<file path="config.mk">
export PLATFORM = ihp-sg13g2
export DESIGN_NAME = sum_accum
export DESIGN_NICKNAME = d
export VERILOG_FILES = /design/src/rtl/sum_accum.sv
export SDC_FILE = /design/constraint.sdc
export NUM_CORES = 1
export LEC_CHECK = 0
export ABC_AREA = 1
export CORE_ASPECT_RATIO = 1.4
export CORE_MARGIN = 20
export CORE_UTILIZATION = 40
export DETAILED_ROUTE_END_ITERATION = 10
export DONT_BUFFER_PORTS = 1
export PLACE_DENSITY_LB_ADDON = 0.05
export SETUP_SLACK_MARGIN = 0.3
export SLEW_MARGIN = 20
export SYNTH_ARGS = -nofsm -noshare
export SYNTH_HDL_FRONTEND = slang
export SYNTH_SLANG_ARGS = --single-unit
</file>
<file path="constraint.sdc">
create_clock -name clk -period 6.8 [get_ports clk]
set_input_delay 0.34 -clock clk [delete_from_list [all_inputs] [get_ports clk]]
set_output_delay 0.34 -clock clk [all_outputs]
set_load 0.05 [all_outputs]
</file>
<file path="src/rtl/sum_accum.sv">
// sum_accum: accumulates NUM_TERMS consecutive sums from the upstream
// carry-select adder into a guard-bit widened accumulator and presents the
// completed total on acc_out under a valid/ready handshake. The upstream adder
// cannot stall, so sums that arrive while a result is still waiting for the
// consumer are dropped and flagged on the sticky overrun output.
//
// Optional feature: define SUM_ACCUM_OVR_CNT_EN to add the 8-bit saturating
// ovr_count output, which counts dropped sums.
module sum_accum #(
  parameter int BLOCK_SIZE = 14,
  parameter int NUM_BLOCKS = 4,
  parameter int NUM_TERMS  = 16,
  parameter int GUARD_BITS = 4,
  localparam int DAT_WIDTH = BLOCK_SIZE * NUM_BLOCKS,
  localparam int ACC_WIDTH = DAT_WIDTH + 1 + GUARD_BITS
) (
  input  logic                  clk,
  input  logic                  rst,
  input  logic [DAT_WIDTH:0]    sum_in,
  input  logic                  sum_valid,
  input  logic                  clear,
  output logic [ACC_WIDTH-1:0]  acc_out,
  output logic                  acc_valid,
  input  logic                  acc_ready,
  output logic [GUARD_BITS:0]   acc_count,
  output logic                  overrun
`ifdef SUM_ACCUM_OVR_CNT_EN
  ,
  output logic [7:0]            ovr_count
`endif
);

  typedef enum logic {
    ACC  = 1'b0,  // absorbing sums into the partial accumulation
    FULL = 1'b1   // completed result presented, waiting for acc_ready
  } state_t;

  // acc_count value at which the next absorbed sum completes the result.
  localparam logic [GUARD_BITS:0] LAST_CNT = (GUARD_BITS + 1)'(NUM_TERMS - 1);
  localparam logic [GUARD_BITS:0] ONE_CNT  = (GUARD_BITS + 1)'(1);

  state_t               state;
  logic [ACC_WIDTH-1:0] acc;
  logic [ACC_WIDTH-1:0] sum_ext;
  logic [ACC_WIDTH-1:0] acc_next;
  logic                 accept;

  // Sums are unsigned; the guard bits absorb the growth of NUM_TERMS terms.
  assign sum_ext  = {{GUARD_BITS{1'b0}}, sum_in};
  assign acc_next = acc + sum_ext;

  // A sum is taken while accumulating, or in FULL when the consumer empties
  // the output slot in the same cycle. acc and acc_count are already zero in
  // FULL, so a restart simply absorbs the new sum on top of zero.
  assign accept = sum_valid && ((state == ACC) || acc_ready);

  // acc_valid is a direct decode of the state flop, so it is glitch-free.
  assign acc_valid = (state == FULL);

  // Single sequential process: rst beats clear, clear beats all data inputs.
  always_ff @(posedge clk) begin
    // NOTE: state registers use non-blocking assignments so every flop
    // samples the pre-edge values; blocking here would create order-dependent
    // simulation that disagrees with the synthesized netlist.
    if (rst) begin
      state     <= ACC;
      acc       <= '0;
      acc_out   <= '0;
      acc_count <= '0;
      overrun   <= 1'b0;
`ifdef SUM_ACCUM_OVR_CNT_EN
      ovr_count <= 8'd0;
`endif
    end else if (clear) begin
      // Flush partial and pending results; a coincident sum is discarded.
      state     <= ACC;
      acc       <= '0;
      acc_out   <= '0;
      acc_count <= '0;
      overrun   <= 1'b0;
`ifdef SUM_ACCUM_OVR_CNT_EN
      ovr_count <= 8'd0;
`endif
    end else if (accept) begin
      if (acc_count == LAST_CNT) begin
        // Last term: publish the total and re-arm the accumulator.
        state     <= FULL;
        acc_out   <= acc_next;
        acc       <= '0;
        acc_count <= '0;
      end else begin
        state     <= ACC;
        acc       <= acc_next;
        acc_count <= acc_count + ONE_CNT;
      end
    end else if (state == FULL) begin
      if (acc_ready) begin
        // Handshake without a new sum: back to an empty accumulation.
        state <= ACC;
      end else if (sum_valid) begin
        // Output slot still occupied and upstream cannot stall: drop it.
        overrun <= 1'b1;
`ifdef SUM_ACCUM_OVR_CNT_EN
        if (ovr_count != 8'hFF) begin
          ovr_count <= ovr_count + 8'd1;
        end
`endif
      end
    end
  end

endmodule

</file>
==> flow_metrics.py, run 1 <==
metrics = {
    "timing": {
        "rsz0062_at_grt": "false",
        "worst_slack_ns": 4.04,
        "final_hold_viol_count": 0,
        "drv_fanout": 1,
        "setup_viol": 0,
        "tightestPinTransition_ns": 0.297,
        "drv_slew": 0,
        "maxSlewHeadroom": 0.882,
        "final.setup.tns_ns": 0,
        "fmax_mhz": 362,
        "whs_ns": 0.0909,
        "post-route-period-util": 0.406,
        "fin_worst_skew_ns": 0.00589,
        "post-route-min-period_ns": 2.76,
    },
    "synth": {
        "syn_area_mm2": 0.0149,
        "ys_ff_latch": 129,
        "synth_top_area_cell": "dfrbpq_1",
        "synthCells": 1159,
        "synth_ff_type": "dfrbpq_1",
        "synth.area.top_cells": "dfrbpq_1 (42%), a21oi_1 (11%), nand2_1 (10%)",
        "synthDominantCellAreaShare": 0.423,
        "synth_cell_type_count": 27,
        "yosys_warnings": 1,
        "synth_seq_area_share": 0.423,
        "synth.avg_cell_area_um2": 12.9,
    },
    "pwr": {
        "powerDensity_mw_per_mm2": 126,
        "seqPwrFrac": 0.480,
        "intPower_uw": 1800,
        "clock_power_share": 0.448,
        "p_sw_uw": 396,
        "max-vdd-ir-drop_mv": 2.05,
        "pwr-share-comb": 0.072,
        "switching_share": 0.181,
        "leakage_uw": 1.23,
    },
    "cells_and_area": {
        "nFillCells": 2291,
        "fin_area_mm2": 0.0175,
        "diodes": 0,
        "mostFrequentLayoutCell": "nand2_1",
        "nNetsFinal": 1417,
        "layout_common_cells": "nand2_1 (210), a21oi_1 (188), inv_1 (139), nor2_1 (132)",
        "area_growth_syn_to_layout_pct": 17.1,
        "drive_gt1_frac": 0.0775,
    },
    "placed_design": {
        "gp_congestion": 0.508,
        "place_area_mm2": 0.0160,
        "dp_slack_ns": 3.89,
        "port-buffer-count": 0,
        "dp_hpwl_um": 26400,
    },
    "clock_tree": {
        "cts_setup_buffers": 0,
        "worstSkewPairLatency_ns": 0.37,
        "htreeDepth": 5,
        "cts_resized": 0,
        "cts_buffers": 49,
        "cts_tree": "built",
        "clock_sinks": 129,
        "cts-root-buf": "buf_8",
        "clk_pin_slew_ns": 0.02,
        "clockBufferDepth": 3,
        "postCtsHoldBufs": 0,
    },
    "setup_path": {
        "cp.buffers_inverters": 0,
        "required_ns": 7.04,
        "critPathLaunchType": "flop",
        "reg2reg_setup_slack_ns": 4.04,
        "cp.arrival_ns": 3.00,
        "reg2reg_to": "acc[60]",
        "r2r_start": "acc[1]",
        "path_class": "reg2reg",
        "reg2regPathDepth": 37,
        "path_delay_family": "simple AND/OR/NAND/NOR gates",
        "critPathMaxFanout": 5,
        "critPathMostFrequentCell": "nand2_2",
        "slowest_delay_ns": 0.20,
        "slowest_stage": "dfrbpq_1",
        "path_depth": 37,
        "crit_path_end_kind": "flop",
    },
    "detailed_routing": {
        "wl_per_cell_um": 23.5,
        "vias": 7238,
        "drt_iter0_markers": 274,
        "wl_um": 31900,
        "via_per_inst": 5.35,
        "drc_errors": 0,
        "ant_nets": 0,
        "first_pass_iters": 4,
    },
    "global_route": {
        "gr-total-overflow": 0,
        "grt_pass1_vias": 7374,
        "grt_max_degree": 17,
        "grt_first_pass_wirelength_um": 49600,
        "gr-usage-all-layers": 0.0790,
        "antenna_found_initial": 0,
    },
    "min_path": {
        "min_path_cells": 2,
        "min-delay-start": "sum_valid",
        "hold_class": "in2reg",
        "whs_endpoint": "overrun",
    },
    "die": {
        "start_util": 0.411,
        "io_pins": 130,
        "core-area_mm2": 0.0363,
        "die_x_um": 203,
        "rows": 59,
        "die_y_um": 269,
        "taps": 0,
        "die-area_mm2": 0.0546,
    },
    "run": {
        "maxCapViolations": 0,
    },
    "status": {
        "violations": "fanout limit",
        "status": "finished with violations",
    },
}
[synth_stat cells, drive strengths merged, types with 10 or more instances]
library cell    n
nor2          132
xnor2          48
nor3           15
dfrbpq        129
a21oi         189
nand2         262
nand3          24
and2           10
buf            41
o21ai          75
nand2b         46
nor2b          26
inv           138
[metrics by stage]
stage / total power (uW) / utilization / instances
floorplan: 1180 / - / 1287
global placement: 1220 / 0.440 / 1304
detailed placement: 1220 / 0.440 / 1304
CTS: 2210 / 0.482 / 1354
global route: 2270 / 0.482 / 1354
finish: 2190 / 0.482 / 1354
[kinds of logic (layout without fill, tap and decap cells)]
group / Yosys count / count (layout) / synth area share
AOI/OAI and AO/OA: 268 / 268 / 0.164
xor gates and xnor gates: 57 / 57 / 0.0554
buffers and inverters: 179 / 246 / 0.0710
and+or+nand+nor: 525 / 525 / 0.285
other: 1 / 129 / 0.000486
DFF: 129 / 129 / 0.423
[metal layers]
metal / vias to the layer above / routed length, um / part of all wire / global-route usage
Metal3: 66 / 13200 / 0.41 / 0.117
Metal5: - / 0 / 0 / 0
Metal2: 3123 / 18200 / 0.57 / 0.208
Metal4: 0 / 467 / 0.015 / 0
Metal1: 4049 / - / - / -
[cell type report]
| cell class | instances | area (um2) | share of cell area |
|---|---|---|---|
| multi-input combinational | 850 | 7540 | 0.431 |
| sequential | 129 | 6320 | 0.362 |
| clock buffer | 49 | 1500 | 0.0861 |
| tie | 129 | 936 | 0.0536 |
| inverter | 138 | 751 | 0.0430 |
| timing repair buffer | 58 | 421 | 0.0241 |
| clock inverter | 1 | 5.44 | 0.000311 |
[flip-flops by register name, summed over array words and instances, names as in the netlist]
signal,cells
acc,61
acc_count,5
acc_valid,1
acc_out,61
overrun,1
[worst max-delay path by stage]
| stage | slack [ns] | end | from |
|---|---|---|---|
| 6_report | 4.04 | acc[60] | acc[1] |
| 5_1_grt | 3.67 | acc_out[56] | acc[1] |
| 4_1_cts | 4.01 | acc_out[60] | acc[1] |
| 3_3_place_gp | 3.92 | acc[59] | sum_in[1] |
| 2_1_floorplan | 4.23 | acc[60] | sum_in[1] |
| 3_5_place_dp | 3.89 | acc_out[60] | sum_in[1] |
[power groups by stage]
stage | Combinational (uW) | Sequential [uW] | Clock (uW)
finish | 157 | 1050 | 984
global route | 179 | 1050 | 1040
CTS | 158 | 1050 | 998
detailed placement | 157 | 1060 | 0
global placement | 158 | 1060 | 0
floorplan | 122 | 1060 | 0
(Power assumes the default switching activity.)
==> run 2, diff against run 1 <==
--- a/config.mk
+++ b/config.mk
@@ -5,7 +5,7 @@
 export SDC_FILE = /design/constraint.sdc
 export NUM_CORES = 1
 export LEC_CHECK = 0
-export ABC_AREA = 1
+export ABC_AREA = 0
 export CORE_ASPECT_RATIO = 1.4
 export CORE_MARGIN = 20
 export CORE_UTILIZATION = 40
==> constraint.sdc (replaced) <==
create_clock -name clk -period 2.81 [get_ports clk]
set_input_delay 0.1405 -clock clk [delete_from_list [all_inputs] [get_ports clk]]
set_output_delay 0.1405 -clock clk [all_outputs]
set_load 0.05 [all_outputs]
==> run 2 against run 1 <==
Effect of this change:
- the run still ends with fanout limit unresolved
- final cell count grew 16%
- combinational power increased to 3.0 times the previous value
- via count rose by 33%
- critical path type unchanged
- wire length is 37% higher
- register-to-register slack got worse by 3.6 ns
- die area increased by 17%
- hold slack worse by 0.078 ns
- setup slack got worse by 3.6 ns
- clock power grew 140%
- global-route usage grew 1.1 points
==> flow_metrics.py, run 2 <==
metrics = {
    "status": {
        "status": "finished with violations",
        "violations": "fanout limit",
    },
    "setup_path": {
        "crit_path_end_kind": "flop",
        "cp.arrival_ns": 2.65,
        "path_class": "reg2reg",
        "required_ns": 3.06,
        "r2r_start": "acc[3]",
        "crit_end": "acc_out[45]",
        "reg2regPathDepth": 16,
        "critPathLaunchType": "flop",
        "reg2reg_setup_slack_ns": 0.42,
        "critPathMaxFanout": 6,
        "reg2reg_to": "acc_out[45]",
        "cp-startpoint": "acc[3]",
    },
    "cells_and_area": {
        "nFillCells": 2764,
        "mostFrequentLayoutCell": "nor2_1",
        "nNetsFinal": 1632,
        "area_growth_syn_to_layout_pct": 15.0,
        "reg_top3": "acc x61, acc_out x61, acc_count x5",
        "drive_gt1_frac": 0.0548,
        "layout_common_cells": "nor2_1 (194), nand2_1 (134), tiehi (129), dfrbpq_1 (123), buf_1 (110)",
        "diodes": 0,
    },
    "timing": {
        "post-route-min-period_ns": 2.39,
        "fmax_mhz": 418,
        "maxSlewHeadroom": 0.800,
        "worst_slack_ns": 0.417,
        "final_hold_viol_count": 0,
        "final.setup.tns_ns": 0,
        "drv_slew": 0,
        "drv_fanout": 1,
        "fin_worst_skew_ns": 0.0102,
        "rsz0062_at_grt": "true",
        "post-route-period-util": 0.852,
        "setup_viol": 0,
        "tightestPinTransition_ns": 0.502,
    },
    "die": {
        "start_util": 0.410,
        "die-area_mm2": 0.0641,
        "taps": 0,
        "die_x_um": 220,
        "die_y_um": 292,
        "rows": 65,
        "io_pins": 130,
        "core-area_mm2": 0.0441,
    },
    "synth": {
        "synthDominantCellAreaShare": 0.350,
        "synth_ff_type": "dfrbpq_1",
        "yosysMostFrequentCell": "nor2_1",
        "ys_ff_latch": 129,
        "yosys_warnings": 1,
        "synth_top_area_cell": "dfrbpq_1",
        "syn_area_mm2": 0.0181,
        "synth_seq_area_share": 0.350,
        "ys_top_cells_by_count": "nor2_1 (197), nand2_1 (134), buf_1 (130)",
        "synth_cell_type_count": 35,
        "synthCells": 1388,
        "synth.avg_cell_area_um2": 13.0,
        "synth.area.top_cells": "dfrbpq_1 (35%), nor2_1 (7.9%), xnor2_1 (5.9%)",
    },
    "clock_tree": {
        "worstSkewPairLatency_ns": 0.38,
        "cts_tree": "built",
        "clockBufferDepth": 3,
        "cts_buffers": 49,
        "htreeDepth": 5,
        "clock_sinks": 129,
        "cts-root-buf": "buf_8",
        "clk_pin_slew_ns": 0.02,
    },
    "min_path": {
        "min-delay-start": "sum_in[27]",
        "hold_class": "in2reg",
    },
    "global_route": {
        "grt_util_metal3": 0.141,
        "grt_pass1_vias": 9565,
        "gr-usage-all-layers": 0.0901,
        "grt_use_metal4": 0.00192,
        "grt_first_pass_wirelength_um": 66000,
        "gr-total-overflow": 0,
        "grt_max_degree": 17,
        "antenna_found_initial": 0,
        "grt_busiest_layer": "Metal2",
        "grt_use_metal2": 0.227,
    },
    "detailed_routing": {
        "via_per_inst": 6.12,
        "wl_per_cell_um": 27.8,
        "first_pass_iters": 4,
        "drc_errors": 0,
        "wl_um": 43700,
        "ant_nets": 0,
        "drt_iter0_markers": 470,
        "vias": 9598,
    },
    "run": {
        "maxCapViolations": 0,
    },
    "placed_design": {
        "gp_congestion": 0.507,
        "port-buffer-count": 0,
        "dp_slack_ns": 0.254,
        "dp_hpwl_um": 33800,
    },
    "pwr": {
        "leakage_uw": 1.54,
        "powerDensity_mw_per_mm2": 262,
        "max-vdd-ir-drop_mv": 5.14,
    },
}
[run 2: cell types whose count changed after synthesis, moves of 56 or more]
| cell | previous run | this run |
|---|---|---|
| nor3_1 | 15 | 77 |
| nand2_1 | 210 | 134 |
| a22oi_1 | 1 | 57 |
| a21oi_1 | 188 | 101 |
| inv_1 | 138 | 49 |
| buf_1 | 38 | 130 |
| nor2_1 | 132 | 197 |
[run 2: worst min-delay path by stage]
stage	endpoint	cells after the start
after floorplan	overrun	2
after global placement	overrun	2
after detailed placement	overrun	2
after CTS	acc[10]	3
after global routing	acc[16]	3
final	acc[27]	4
[run 2: what timing repair did]
action / 4_1_cts / 5_1_grt
resized for setup: 0 / 19
hold buffers: 21 / 1
setup endpoints to repair: 3 / 44
setup buffers: 1 / 32
hold endpoints to repair: 22 / 1
pin swaps: 2 / 35
[run 2: logic make-up after synthesis]
family                 share of synthesized area
AND/OR/NAND/NOR                            0.285
AO/OA/AOI/OAI                              0.191
buffers and inverters                     0.0739
flip-flops                                 0.350
XOR/XNOR                                  0.0988
multiplexers                             0.00100
other                                   0.000401
[run 2: final cells by class]
type                    instances  area [um2]  share of cell area
clock buffers                  49        1500              0.0724
multi-input cells            1069       10500               0.504
clock inverters                 1        5.44            0.000262
flip-flops and latches        129        6330               0.305
tie cells                     129         936              0.0450
inverters                      49         267              0.0128
repair buffers                143        1280              0.0614
[run 2: per-stage QoR]
| stage | power, uW | hold slack (ns) | instances | cell area (um2) | utilization |
|---|---|---|---|---|---|
| detailed placement | 3020 | 0.278 | 1464 | 18600 | 0.421 |
| CTS | 5480 | 0.000318 | 1536 | 20400 | 0.464 |
| global placement | 3020 | 0.275 | 1464 | 18600 | 0.421 |
| finish | 5460 | 0.0131 | 1569 | 20800 | 0.471 |
| floorplan | 2950 | 0.260 | 1516 | 19000 | - |
| global route | 5650 | 0.00586 | 1569 | 20800 | 0.471 |
[run 2: layer usage]
metal   up-vias  routed length, um
Metal5        -                  0
Metal3      170              18900
Metal2     4385              23600
Metal1     5043                  -
Metal4        0               1180
[run 2: worst max-delay path: stages, from the launching register on]
cell and delay, ns:
dfrbpq_2 0.20, xnor2_1 0.11, nor4_2 0.16, o21ai_1 0.12, o21ai_1 0.23, a221oi_1 0.14
buf_2 0.12, o21ai_1 0.13, and4_1 0.19, o21ai_1 0.11, buf_2 0.11, a221oi_1 0.17
nor3_2 0.09, buf_8 0.09, a21oi_2 0.09, nand4_1 0.13, nand4_1 0.07
[run 2: power by group]
group          internal (uW)  total, uW  switching [uW]
Combinational            189        476             287
Clock                   1690       2410             725
Sequential              2530       2570            34.8
